$ cat src/rtl/tom_addr_pkg.sv
// Shared definitions for the Tom blitter address-register load path:
// grant encodings, pointer selects and the default starvation limit.
package tom_addr_pkg;

  typedef enum logic [1:0] {
    GNT_IDLE  = 2'd0,
    GNT_GPU   = 2'd1,
    GNT_ADDQ1 = 2'd2,
    GNT_ADDQ2 = 2'd3
  } gnt_e;

  localparam logic SEL_A1 = 1'b0;
  localparam logic SEL_A2 = 1'b1;

  localparam int STARVE_MAX_DEF = 4;

endpackage

$ cat src/rtl/addrload_hold.sv
// One-deep GPU write holding buffer: captures a pointer write and keeps it
// on hold_data until the arbiter's GPU load cycle drains it.
module addrload_hold
  import tom_addr_pkg::*;
#(
  parameter int DATA_W = 32
) (
  input  logic              clk,
  input  logic              resetl,
  input  logic              gpu_wr,
  input  logic              gpu_sel,
  input  logic [DATA_W-1:0] gpu_wdata,
  input  logic              drain,
  output logic              hold_vld,
  output logic              hold_sel,
  output logic [DATA_W-1:0] hold_data,
  output logic              wr_drop
);

  logic accept;

  // A draining buffer is refilled at the same edge it empties, so a write
  // landing in the load cycle never stalls.
  assign accept  = gpu_wr && (!hold_vld || drain);
  assign wr_drop = gpu_wr && hold_vld && !drain;

  always_ff @(posedge clk or negedge resetl) begin
    if (!resetl) begin
      hold_vld  <= 1'b0;
      hold_sel  <= SEL_A1;
      hold_data <= '0;
    end else if (accept) begin
      hold_vld  <= 1'b1;
      hold_sel  <= gpu_sel;
      hold_data <= gpu_wdata;
    end else if (drain) begin
      hold_vld  <= 1'b0;
    end
  end

endmodule

$ cat src/rtl/addrload_ctl.sv
// Address-register load sequencer: arbitrates held GPU writes against ADDQ
// updates, one pointer load per cycle. Optional macro ADDRLOAD_OVERRUN_EN
// adds the sticky write-while-busy overrun flag.
module addrload_ctl
  import tom_addr_pkg::*;
#(
  parameter int STARVE_MAX = STARVE_MAX_DEF,
  parameter int CNT_W      = 3
) (
  input  logic        clk,
  input  logic        resetl,
  input  logic        gpu_wr,
  input  logic        gpu_sel,
  input  logic [31:0] gpu_wdata,
  output logic        gpu_busy,
  output logic [31:0] hold_data,
  input  logic [1:0]  addq_req,
  output logic [1:0]  addq_ack,
  output logic        addqsel,
  output logic        a1_ld,
  output logic        a2_ld,
  output logic        overrun,
  input  logic        overrun_clr
);

  localparam int              DATA_W     = 32;
  localparam logic [CNT_W-1:0] STARVE_LIM = CNT_W'(STARVE_MAX);

  logic             hold_vld;
  logic             hold_sel;
  logic             wr_drop;
  logic             drain;
  logic             full_p0;
  gnt_e             gnt_p0;
  gnt_e             gnt_p1;
  logic [CNT_W-1:0] cnt_p0;
  logic [CNT_W-1:0] cnt_p1;
  logic             a1_p0;
  logic             a2_p0;
  logic [1:0]       ack_p0;
  logic             addqsel_p0;

  addrload_hold #(
    .DATA_W (DATA_W)
  ) u_hold (
    .clk       (clk),
    .resetl    (resetl),
    .gpu_wr    (gpu_wr),
    .gpu_sel   (gpu_sel),
    .gpu_wdata (gpu_wdata),
    .drain     (drain),
    .hold_vld  (hold_vld),
    .hold_sel  (hold_sel),
    .hold_data (hold_data),
    .wr_drop   (wr_drop)
  );

  assign gpu_busy = hold_vld;
  // The held write is being consumed this cycle; it no longer competes.
  assign drain    = (gnt_p1 == GNT_GPU);
  assign full_p0  = hold_vld && !drain;

  // ---- p0: decision from current state and sampled requests ----
  always_comb begin
    gnt_p0     = GNT_IDLE;
    cnt_p0     = cnt_p1;
    a1_p0      = 1'b0;
    a2_p0      = 1'b0;
    ack_p0     = 2'b00;
    addqsel_p0 = addqsel;

    if (full_p0 && (cnt_p1 == STARVE_LIM)) gnt_p0 = GNT_GPU;
    else if (addq_req[0])                  gnt_p0 = GNT_ADDQ1;
    else if (addq_req[1])                  gnt_p0 = GNT_ADDQ2;
    else if (full_p0)                      gnt_p0 = GNT_GPU;

    case (gnt_p0)
      GNT_GPU: begin
        addqsel_p0 = 1'b0;
        a1_p0      = (hold_sel == SEL_A1);
        a2_p0      = (hold_sel == SEL_A2);
        cnt_p0     = '0;
      end
      GNT_ADDQ1: begin
        addqsel_p0 = 1'b1;
        a1_p0      = 1'b1;
        ack_p0     = 2'b01;
        if (full_p0 && (cnt_p1 != STARVE_LIM)) cnt_p0 = cnt_p1 + CNT_W'(1);
      end
      GNT_ADDQ2: begin
        addqsel_p0 = 1'b1;
        a2_p0      = 1'b1;
        ack_p0     = 2'b10;
        if (full_p0 && (cnt_p1 != STARVE_LIM)) cnt_p0 = cnt_p1 + CNT_W'(1);
      end
      default: ;
    endcase
  end

  // ---- p1: load cycle outputs ----
  always_ff @(posedge clk or negedge resetl) begin
    if (!resetl) begin
      gnt_p1   <= GNT_IDLE;
      cnt_p1   <= '0;
      a1_ld    <= 1'b0;
      a2_ld    <= 1'b0;
      addq_ack <= 2'b00;
      addqsel  <= 1'b0;
    end else begin
      gnt_p1   <= gnt_p0;
      cnt_p1   <= cnt_p0;
      a1_ld    <= a1_p0;
      a2_ld    <= a2_p0;
      addq_ack <= ack_p0;
      addqsel  <= addqsel_p0;
    end
  end

`ifdef ADDRLOAD_OVERRUN_EN
  // A new offending write outranks a simultaneous clear.
  always_ff @(posedge clk or negedge resetl) begin
    if (!resetl)          overrun <= 1'b0;
    else if (wr_drop)     overrun <= 1'b1;
    else if (overrun_clr) overrun <= 1'b0;
  end
`else
  logic unused_ovr;
  assign unused_ovr = overrun_clr ^ wr_drop;
  assign overrun    = 1'b0;
`endif

endmodule

$ cat config.mk
export PLATFORM = ihp-sg13g2
export DESIGN_NAME = addrload_ctl
export DESIGN_NICKNAME = d
export VERILOG_FILES = /design/src/rtl/tom_addr_pkg.sv /design/src/rtl/addrload_hold.sv /design/src/rtl/addrload_ctl.sv
export SDC_FILE = /design/constraint.sdc
export NUM_CORES = 1
export LEC_CHECK = 0
export BUFFER_PORTS_ARGS = -buffer_cell sg13g2_buf_4
export CAP_MARGIN = 5
export CORE_UTILIZATION = 44
export CTS_CLUSTER_SIZE = 8
export DETAILED_ROUTE_END_ITERATION = 10
export PLACE_DENSITY = 0.78
export REMOVE_ABC_BUFFERS = 1
export SLEW_MARGIN = 20
export SYNTH_ARGS = -nofsm -noshare
export SYNTH_HDL_FRONTEND = slang
export SYNTH_SLANG_ARGS = --single-unit
$ cat constraint.sdc
create_clock -name clk -period 0.9 [get_ports clk]
set_input_delay 0.27 -clock clk [delete_from_list [all_inputs] [get_ports clk]]
set_output_delay 0.27 -clock clk [all_outputs]
set_load 0.01 [all_outputs]
==> results of run 1 <==
==> critical path, delay by kind of cell (launching register included) <==
family	cells	cell delay (ns)
buffers and inverters	2	0.20
DFF	1	0.17
muxes	1	0.13
and+or+nand+nor	3	0.27
==> Yosys cell counts, drive strengths merged <==
cell / n / area [µm²]
dfrbpq: 44 / 2160
mux2: 33 / 604
o21ai: 7 / 63.5
buf: 5 / 85.3
nor2: 5 / 36.3
and2: 4 / 36.3
inv: 3 / 16.3
nand2: 3 / 29.0
nand2b: 3 / 32.7
a21o: 2 / 25.4
nand4: 2 / 21.8
a21oi: 1 / 9.07
a221oi: 1 / 14.5
a22oi: 1 / 10.8
and3: 1 / 12.7
nand3: 1 / 9.07
nor2b: 1 / 9.07
nor3: 1 / 9.07
nor4: 1 / 10.9
or2: 1 / 9.07
tielo: 1 / 7.26
==> what timing repair did <==
action	CTS	global route
pin swaps	2	4
hold buffers	0	0
endpoints found under the setup margin	15	24
setup buffers	1	5
gates resized for setup	2	3
==> logic make-up after synthesis <==
kind of cell / count (synthesis) / synth area share
buf+inv: 8 / 0.0317
compound gates: 12 / 0.0385
other cells: 1 / 0.00226
simple gates: 23 / 0.0673
mux: 33 / 0.188
flops: 44 / 0.672
==> through the flow <==
step	util	power [µW]	worst slack (ns)	hold WS (ns)
2_1_floorplan	-	4910	-0.212	0.289
3_3_place_gp	0.633	6200	0.000506	0.313
3_5_place_dp	0.633	6270	-0.0194	0.312
4_1_cts	0.659	7100	-0.0194	0.204
5_1_grt	0.665	7400	-0.0632	0.203
6_report	0.665	7060	-0.00260	0.212
==> state kept, by name, indices dropped and copies added, names as in the netlist <==
name / cells
a1_ld: 1
addq_ack: 2
cnt_p1: 3
u_hold.hold_sel: 1
gnt_p1: 2
u_hold.hold_data: 32
a2_ld: 1
u_hold.hold_vld: 1
addqsel: 1
==> worst paths after layout <==
kind,from,to,slack [ns],depth (start not counted)
worst min-delay path,gpu_wr,u_hold.hold_vld$_DFFE_PN0P_,0.21,2
min in group asynchronous,resetl,u_hold.hold_vld$_DFFE_PN0P_,0.25,1
max in group asynchronous,resetl,cnt_p1[1]$_DFFE_PN0P_,0.37,2
worst min register to register,u_hold.hold_data[13]$_DFFE_PN0P_,u_hold.hold_data[13]$_DFFE_PN0P_,0.32,1
worst max register to register,gnt_p1[1]$_DFF_PN0_,u_hold.hold_data[28]$_DFFE_PN0P_,-0.003,6
worst max-delay path,gnt_p1[1]$_DFF_PN0_,u_hold.hold_data[28]$_DFFE_PN0P_,-0.003,6
==> metal layers <==
layer	up-vias	GRT usage	wire (µm)
Metal1	677	-	-
Metal2	570	0.164	3400
Metal3	20	0.0986	2870
Metal4	0	0	77
Metal5	-	0	0
==> power by group through the flow <==
stage               logic [µW]  registers, µW  clock network, µW
floorplan                  669           4240                  0
global placement          2080           4120                  0
detailed placement        2110           4160                  0
CTS                       2140           4130                831
global route              2300           4210                895
finish                    2130           4130                805
==> final cells by class <==
type | instances | area share
clock buffers | 9 | 0.0278
clock inverters | 4 | 0.00464
inverters | 3 | 0.00386
multi-input cells | 68 | 0.203
flip-flops and latches | 44 | 0.459
tie cells | 1 | 0.00155
repair buffers | 100 | 0.300
==> impl_metrics.tcl, run 1 <==
set metrics [dict create \
    finalSetupViolations 2 \
    pwr-share-seq 0.585 \
    violations "negative setup slack" \
    nets 266 \
    io_pins 78 \
    ys_ff_latch 44 \
    placed_cells 211 \
    design_area_um2 4700 \
    drv_fanout 0 \
    via_per_inst 5.53 \
    clk_latency_ns 0.23 \
    die_w_um 120 \
    slowest_delay_ns 0.17 \
    grt_max_degree 9 \
    clk_pin_slew_ns 0.04 \
    hpwlAfterDp_mm 5.27 \
    layout_common_cells "buf_4, dfrbpq_1, mux2_1" \
    multi_input_area_um2 953 \
    dieArea_um2 14500 \
    crit_required_ns 1.01 \
    status "finished with violations" \
    rows 22 \
    setup_slack_ns -0.00260 \
    wirelength_mm 6.35 \
    max_clock_freq_ghz 1.11 \
    worst_pin_slew_ns 0.219 \
    comb_power_share 0.301 \
    core_area_um2 7070 \
    tap_cells 0 \
    p_switching_uw 1490 \
    wl_per_cell_um 27.7 \
    grt_overflow 0 \
    io_buffers 75 \
    leakage_uw 0.193 \
    cp_max_fo 6 \
    instances_no_fill 229 \
    crit_type "flip-flop to flip-flop" \
    num_vias 1267 \
    cts.sinks 44 \
    end_kind "flip-flop" \
    swShare 0.211 \
    crit_path_frequent_cell "nand2_2" \
    initial_core_util 0.454 \
    fin_crit_sh 1.00 \
    grt_antenna_before_repair 0 \
    cts_tree "built" \
    yosysWarnings 1 \
    slew_violations 0 \
    syn_inst 121 \
    antenna_cells 0 \
    tns_ns -0.00350 \
    synthesis.area_um2 3210 \
    hold_viol_final 0 \
    nFillCells 322 \
    clk_path_buf_depth 2 \
    synthToLayoutAreaGrowth_pct 46.4 \
    grt_first_pass_wirelength_mm 9.90 \
    critPathSlowestCell "dfrbpq_1" \
    register_area_um2 2160 \
    fin_crit_ns 0.903 \
    drt_pre_antenna_iters 4 \
    grt_use_total 0.0637 \
    slew_headroom 0.913 \
    critPathArrivalTime_ns 1.01 \
    dr.first_iter.drc_count 71 \
    h-tree-depth 3 \
    peakVddDrop_mv 12.0 \
    clkPwrFrac 0.114 \
    drv_cap 0 \
    internal_power_uw 5570 \
    power_density_nw_per_um2 1500 \
    mostFrequentLayoutCell "buf_4" \
    numCtsBuffers 9 \
    ys_types 25 \
    place_area_um2 4470 \
    hold_class "input port to flip-flop" \
    crit_chain "nand2b_2, nand2_2, nand2_2, buf_8, buf_2, mux2_1" \
    clock-root-buffer "buf_4" \
    grt_pass1_vias 1426 \
    place_congestion 0.492 \
    rsz0062_at_grt "yes" \
    drive_gt1_frac 0.454 \
    dieHeight_um 120 \
    drc 0 \
    start_kind "flip-flop" \
    drtAntennaViolNets 0 \
    fin_worst_skew_ns 0.00394 \
    syn_area_per_cell_um2 26.5 \
    seq_area_frac_synth 0.672 \
]
Note: power is estimated with default switching activity, not from simulation.
==> inputs of run 2 (changes only) <==
--- a/config.mk
+++ b/config.mk
@@ -7,7 +7,9 @@
 export LEC_CHECK = 0
 export BUFFER_PORTS_ARGS = -buffer_cell sg13g2_buf_4
 export CAP_MARGIN = 5
-export CORE_UTILIZATION = 44
+export CELL_PAD_IN_SITES_DETAIL_PLACEMENT = 0
+export CELL_PAD_IN_SITES_GLOBAL_PLACEMENT = 1
+export CORE_UTILIZATION = 36
 export CTS_CLUSTER_SIZE = 8
 export DETAILED_ROUTE_END_ITERATION = 10
 export PLACE_DENSITY = 0.78
==> run 2 against run 1 <==
  * The flow now finishes without violations
  * Sequential power about the same
  * Clock skew up 0.0010 ns
  * Final area up 2.1%
  * Clock power down 1%
  * Via count up 0.24%
  * Critical endpoint is now a1_ld$_DFF_PN0_
  * Flip-flop and latch count unchanged
  * Routed wire length up 7.2%
  * Combinational power up 3%
==> impl_metrics.tcl, run 2 (synthesis results as in run 1) <==
set metrics [dict create \
    slew_violations 0 \
    drv_fanout 0 \
    drv_cap 0 \
    crit_type "flip-flop to flip-flop" \
    fin_crit_sh 0.977 \
    r2r_cells 6 \
    hold_class "input port to flip-flop" \
    slowest_delay_ns 0.17 \
    io_pins 78 \
    mostFrequentLayoutCell "buf_4" \
    rsz0062_at_grt "yes" \
    power_density_nw_per_um2 1490 \
    num_vias 1270 \
    placed_cells 211 \
    start_kind "flip-flop" \
    core_area_um2 8530 \
    critPathArrivalTime_ns 1.00 \
    leakage_uw 0.278 \
    end_kind "flip-flop" \
    drive_gt1_frac 0.455 \
    reg_top3 "u_hold.hold_data x32, cnt_p1 x3" \
    setup_slack_ns 0.0208 \
    crit_chain "nand2b_2, buf_1, nand4_1, buf_2, and2_2, a21o_1" \
    rows 24 \
    top_register "u_hold.hold_data" \
    place_congestion 0.532 \
    layout_common_cells "buf_4, dfrbpq_1, mux2_1" \
    hold_viol_final 0 \
    grt_overflow 0 \
    h-tree-depth 3 \
    r2r-end "a1_ld$_DFF_PN0_" \
    dr.first_iter.drc_count 76 \
    grt_first_pass_wirelength_mm 9.85 \
    slew_headroom 0.927 \
    clk_path_buf_depth 2 \
    drc 0 \
    worst_pin_slew_ns 0.183 \
    numCtsBuffers 9 \
    nets 270 \
    hold_depth 2 \
    clock-root-buffer "buf_4" \
    cts_tree "built" \
    dieHeight_um 129 \
    hold-path-endpoint "u_hold.hold_vld$_DFFE_PN0P_" \
    ff2ff_setup_slack_ns 0.02 \
    instances_no_fill 233 \
    pre_cts_ws_ns -0.0284 \
    peakVddDrop_mv 12.4 \
    grt_max_degree 9 \
    wl_per_cell_um 29.2 \
    drt_pre_antenna_iters 4 \
    synthToLayoutAreaGrowth_pct 49.4 \
    dieArea_um2 16700 \
    finalSetupViolations 0 \
    drtAntennaViolNets 0 \
    tns_ns 0 \
    via_per_inst 5.45 \
    die_w_um 129 \
    utilization 0.562 \
    hold_path.startpoint "gpu_wr" \
    antenna_cells 0 \
    hpwlAfterDp_mm 5.60 \
    clk_pin_slew_ns 0.04 \
    io_buffers 75 \
    critPathSlowestCell "dfrbpq_1" \
    initial_core_util 0.376 \
    fin_worst_skew_ns 0.00496 \
    grt_use_total 0.0564 \
    grt_pass1_vias 1379 \
    largest_register_ff_count 32 \
    crit_required_ns 1.02 \
    fin_crit_ns 0.879 \
    wirelength_mm 6.81 \
    clk_latency_ns 0.23 \
    max_clock_freq_ghz 1.14 \
    tap_cells 0 \
    cp_max_fo 4 \
    r2r_start "gnt_p1[1]$_DFF_PN0_" \
    grt_antenna_before_repair 0 \
    cts.sinks 44 \
    status "finished clean" \
]
[run 2: per-stage QoR]
step / area [µm²] / total power, µW / hold slack [ns]
2_1_floorplan: 3120 / 4910 / 0.289
3_3_place_gp: 4450 / 6200 / 0.311
3_5_place_dp: 4450 / 6280 / 0.315
4_1_cts: 4620 / 7100 / 0.203
5_1_grt: 4790 / 7450 / 0.189
6_report: 4790 / 7120 / 0.208
[run 2: metal layers]
| metal | track usage | wire, µm | up-vias | share of wire |
|---|---|---|---|---|
| Metal1 | - | - | 680 | - |
| Metal2 | 0.142 | 3580 | 580 | 0.53 |
| Metal3 | 0.0897 | 3210 | 10 | 0.47 |
| Metal4 | 0 | 22 | 0 | 0.0032 |
| Metal5 | 0 | 0 | - | 0 |
[run 2: timing repair]
action,4_1_cts,5_1_grt
pin swaps,0,4
setup endpoints to repair,11,26
resized for setup,1,10
hold buffers,0,0
setup buffers,0,9
[run 2: cell type report]
class / instances / area (µm²)
repair buffers: 104 / 1510
tie cells: 1 / 7.26
fillers: 439 / 3740
clock buffers: 9 / 131
clock inverters: 4 / 21.8
multi-input cells: 68 / 951
inverters: 3 / 16.3
flip-flops and latches: 44 / 2160
[run 2: worst max-delay path, delay by kind of cell (launching register included)]
kind / cells / cell delay [ns]
simple gates: 3 / 0.29
buf+inv: 2 / 0.19
flops: 1 / 0.17
compound gates: 1 / 0.10
[run 2: how the worst max path moves through the flow]
stage | start | endpoint | depth (start not counted)
after global routing | gnt_p1[1]$_DFF_PN0_ | u_hold.hold_data[12]$_DFFE_PN0P_ | 6
after CTS | gnt_p1[1]$_DFF_PN0_ | u_hold.hold_data[26]$_DFFE_PN0P_ | 6
after floorplan | gnt_p1[1]$_DFF_PN0_ | u_hold.hold_data[1]$_DFFE_PN0P_ | 4
after detailed placement | gpu_wr | u_hold.hold_data[25]$_DFFE_PN0P_ | 5
after global placement | gpu_wr | u_hold.hold_data[0]$_DFFE_PN0P_ | 5
final | gnt_p1[1]$_DFF_PN0_ | a1_ld$_DFF_PN0_ | 6
[run 2: power by group]
part           switching, µW  internal, µW
logic                    767          1430
registers                323          3800
clock network            415           380
==> inputs of run 3 (changes only) <==
--- a/config.mk
+++ b/config.mk
@@ -12,7 +12,8 @@
 export CORE_UTILIZATION = 36
 export CTS_CLUSTER_SIZE = 8
 export DETAILED_ROUTE_END_ITERATION = 10
-export PLACE_DENSITY = 0.78
+export GPL_TIMING_DRIVEN = 0
+export PLACE_DENSITY_LB_ADDON = 0.1
 export REMOVE_ABC_BUFFERS = 1
 export SLEW_MARGIN = 20
 export SYNTH_ARGS = -nofsm -noshare
==> run 3 against run 2 <==
  * Sequential power hardly changed
  * Critical path depth is the same
  * Highest routed layer unchanged
  * Worst setup slack lost 0.0068 ns
  * Routed wire length down 4.7%
  * Clock skew is 0.0020 ns lower
  * Final area shrank 1.3%
  * Total power is 0.55% lower
  * Via count fell by 3.3%
  * Final cell count is 0.86% lower
  * Critical endpoint is now u_hold.hold_data[19]$_DFFE_PN0P_
  * Largest power group unchanged
  * First-iteration DRC count shrank 11%
==> impl_metrics.tcl, run 3 (synthesis results as in run 1) <==
set metrics [dict create \
    drv_fanout 0 \
    drive_gt1_frac 0.455 \
    pre_cts_ws_ns -0.391 \
    via_per_inst 5.32 \
    grt_use_total 0.0542 \
    top_register "u_hold.hold_data" \
    pwr-share-seq 0.586 \
    grt_antenna_before_repair 0 \
    core_area_um2 8530 \
    peakVddDrop_mv 19.6 \
    swShare 0.209 \
    fin_worst_skew_ns 0.00291 \
    io_pins 78 \
    crit_required_ns 1.00 \
    h-tree-depth 3 \
    drt_pre_antenna_iters 3 \
    drtAntennaViolNets 0 \
    leakage_uw 0.279 \
    hold_class "input port to flip-flop" \
    max_clock_freq_ghz 1.13 \
    largest_register_ff_count 32 \
    worst_pin_slew_ns 0.231 \
    crit_chain "nand2b_2, nand2_2, nand2_2, buf_8, buf_2, mux2_1" \
    p_total_uw 7080 \
    clk_latency_ns 0.22 \
    numCtsBuffers 9 \
    mostFrequentLayoutCell "buf_4" \
    cp_max_fo 5 \
    clock-root-buffer "buf_4" \
    grt_pass1_vias 1406 \
    setup_slack_ns 0.0139 \
    cts_tree "built" \
    drv_cap 0 \
    critPathSlowestCell "dfrbpq_1" \
    clk_path_buf_depth 2 \
    finalSetupViolations 0 \
    hpwlAfterDp_mm 5.21 \
    nets 268 \
    io_buffers 75 \
    fin_crit_sh 0.985 \
    status "finished clean" \
    crit_path_frequent_cell "nand2_2" \
    clk_pin_slew_ns 0.04 \
    layout_common_cells "buf_4, dfrbpq_1, mux2_1" \
    grt_first_pass_wirelength_mm 9.49 \
    hold_viol_final 0 \
    clkPwrFrac 0.115 \
    dr.first_iter.drc_count 68 \
    tap_cells 0 \
    r2r-end "u_hold.hold_data[19]$_DFFE_PN0P_" \
    end_kind "flip-flop" \
    instances_no_fill 231 \
    slowest_delay_ns 0.17 \
    r2r_cells 6 \
    power_density_nw_per_um2 1500 \
    grt_max_degree 9 \
    rsz0062_at_grt "yes" \
    dieHeight_um 129 \
    rows 24 \
    synthToLayoutAreaGrowth_pct 47.5 \
    fin_crit_ns 0.886 \
    placed_cells 204 \
    dieArea_um2 16700 \
    slew_headroom 0.908 \
    grt_overflow 0 \
    start_kind "flip-flop" \
    internal_power_uw 5600 \
    antenna_cells 0 \
    die_w_um 129 \
    reg_top3 "u_hold.hold_data x32, cnt_p1 x3" \
    comb_power_share 0.299 \
    hold_depth 2 \
    hold-path-endpoint "u_hold.hold_vld$_DFFE_PN0P_" \
    wirelength_mm 6.49 \
    cts.sinks 44 \
    num_vias 1228 \
    p_switching_uw 1480 \
    place_congestion 0.538 \
    r2r_start "gnt_p1[1]$_DFF_PN0_" \
    slew_violations 0 \
    hold_path.startpoint "gpu_wr" \
    wl_per_cell_um 28.1 \
    critPathArrivalTime_ns 0.99 \
    initial_core_util 0.376 \
    drc 0 \
    crit_type "flip-flop to flip-flop" \
    ff2ff_setup_slack_ns 0.01 \
]
## run 3: cell types whose count changed in the layout (fill, tap and decap cells not counted), sizes merged
cell / previous run / this run
buf: 113 / 111
## run 3: metal layers
| layer | global-route usage | wire, µm |
|---|---|---|
| Metal4 | 0 | 15 |
| Metal2 | 0.124 | 3210 |
| Metal3 | 0.0960 | 3270 |
| Metal5 | 0 | 0 |
## run 3: what timing repair did
action	CTS	global route
setup endpoints to repair	36	32
pin swaps	2	4
hold buffers	0	0
setup buffers	5	9
gates resized for setup	15	8
gates cloned	0	0
## run 3: critical path, delay by kind of cell (launching register included)
kind	cells	cell delay, ns
and+or+nand+nor	3	0.27
buffers and inverters	2	0.20
DFF	1	0.17
muxes	1	0.13
## run 3: worst max-delay path by stage
| stage | start | to | slack [ns] | depth (start not counted) |
|---|---|---|---|---|
| final | gnt_p1[1]$_DFF_PN0_ | u_hold.hold_data[19]$_DFFE_PN0P_ | 0.01 | 6 |
| after floorplan | gnt_p1[1]$_DFF_PN0_ | u_hold.hold_data[1]$_DFFE_PN0P_ | -0.21 | 4 |
| after CTS | gnt_p1[1]$_DFF_PN0_ | u_hold.hold_data[22]$_DFFE_PN0P_ | 0.004 | 6 |
| after detailed placement | gnt_p1[1]$_DFF_PN0_ | u_hold.hold_data[2]$_DFFE_PN0P_ | -0.39 | 6 |
| after global routing | gnt_p1[1]$_DFF_PN0_ | u_hold.hold_data[19]$_DFFE_PN0P_ | -0.03 | 6 |
| after global placement | gnt_p1[1]$_DFF_PN0_ | u_hold.hold_data[1]$_DFFE_PN0P_ | -0.44 | 4 |
## run 3: final cells by class
class                           instances  area [µm²]
Timing Repair Buffer                  102        1440
Clock buffer                            9         131
Clock inverter                          4        21.8
Inverter                                3        18.1
Sequential cell                        44        2160
Tie cell                                1        7.26
Multi-Input combinational cell         68         958
Fill cell                             449        3800
## run 3: per-stage QoR
stage	instance area, µm²	hold WS (ns)	setup TNS (ns)	util
floorplan	3120	0.289	-5.93	-
global placement	4210	0.312	-13.08	0.493
detailed placement	4310	0.314	-8.88	0.504
CTS	4600	0.203	0	0.540
global route	4730	0.193	-0.680	0.554
finish	4730	0.214	0	0.554
## run 3: power groups by stage
stage                     clock network, µW  registers (µW)  logic (µW)
final                                   815            4150        2120
after global routing                    916            4230        2280
after CTS                               836            4150        2070
after detailed placement                  0            4160        1990
after global placement                    0            4140        1970
after floorplan                           0            4240         669
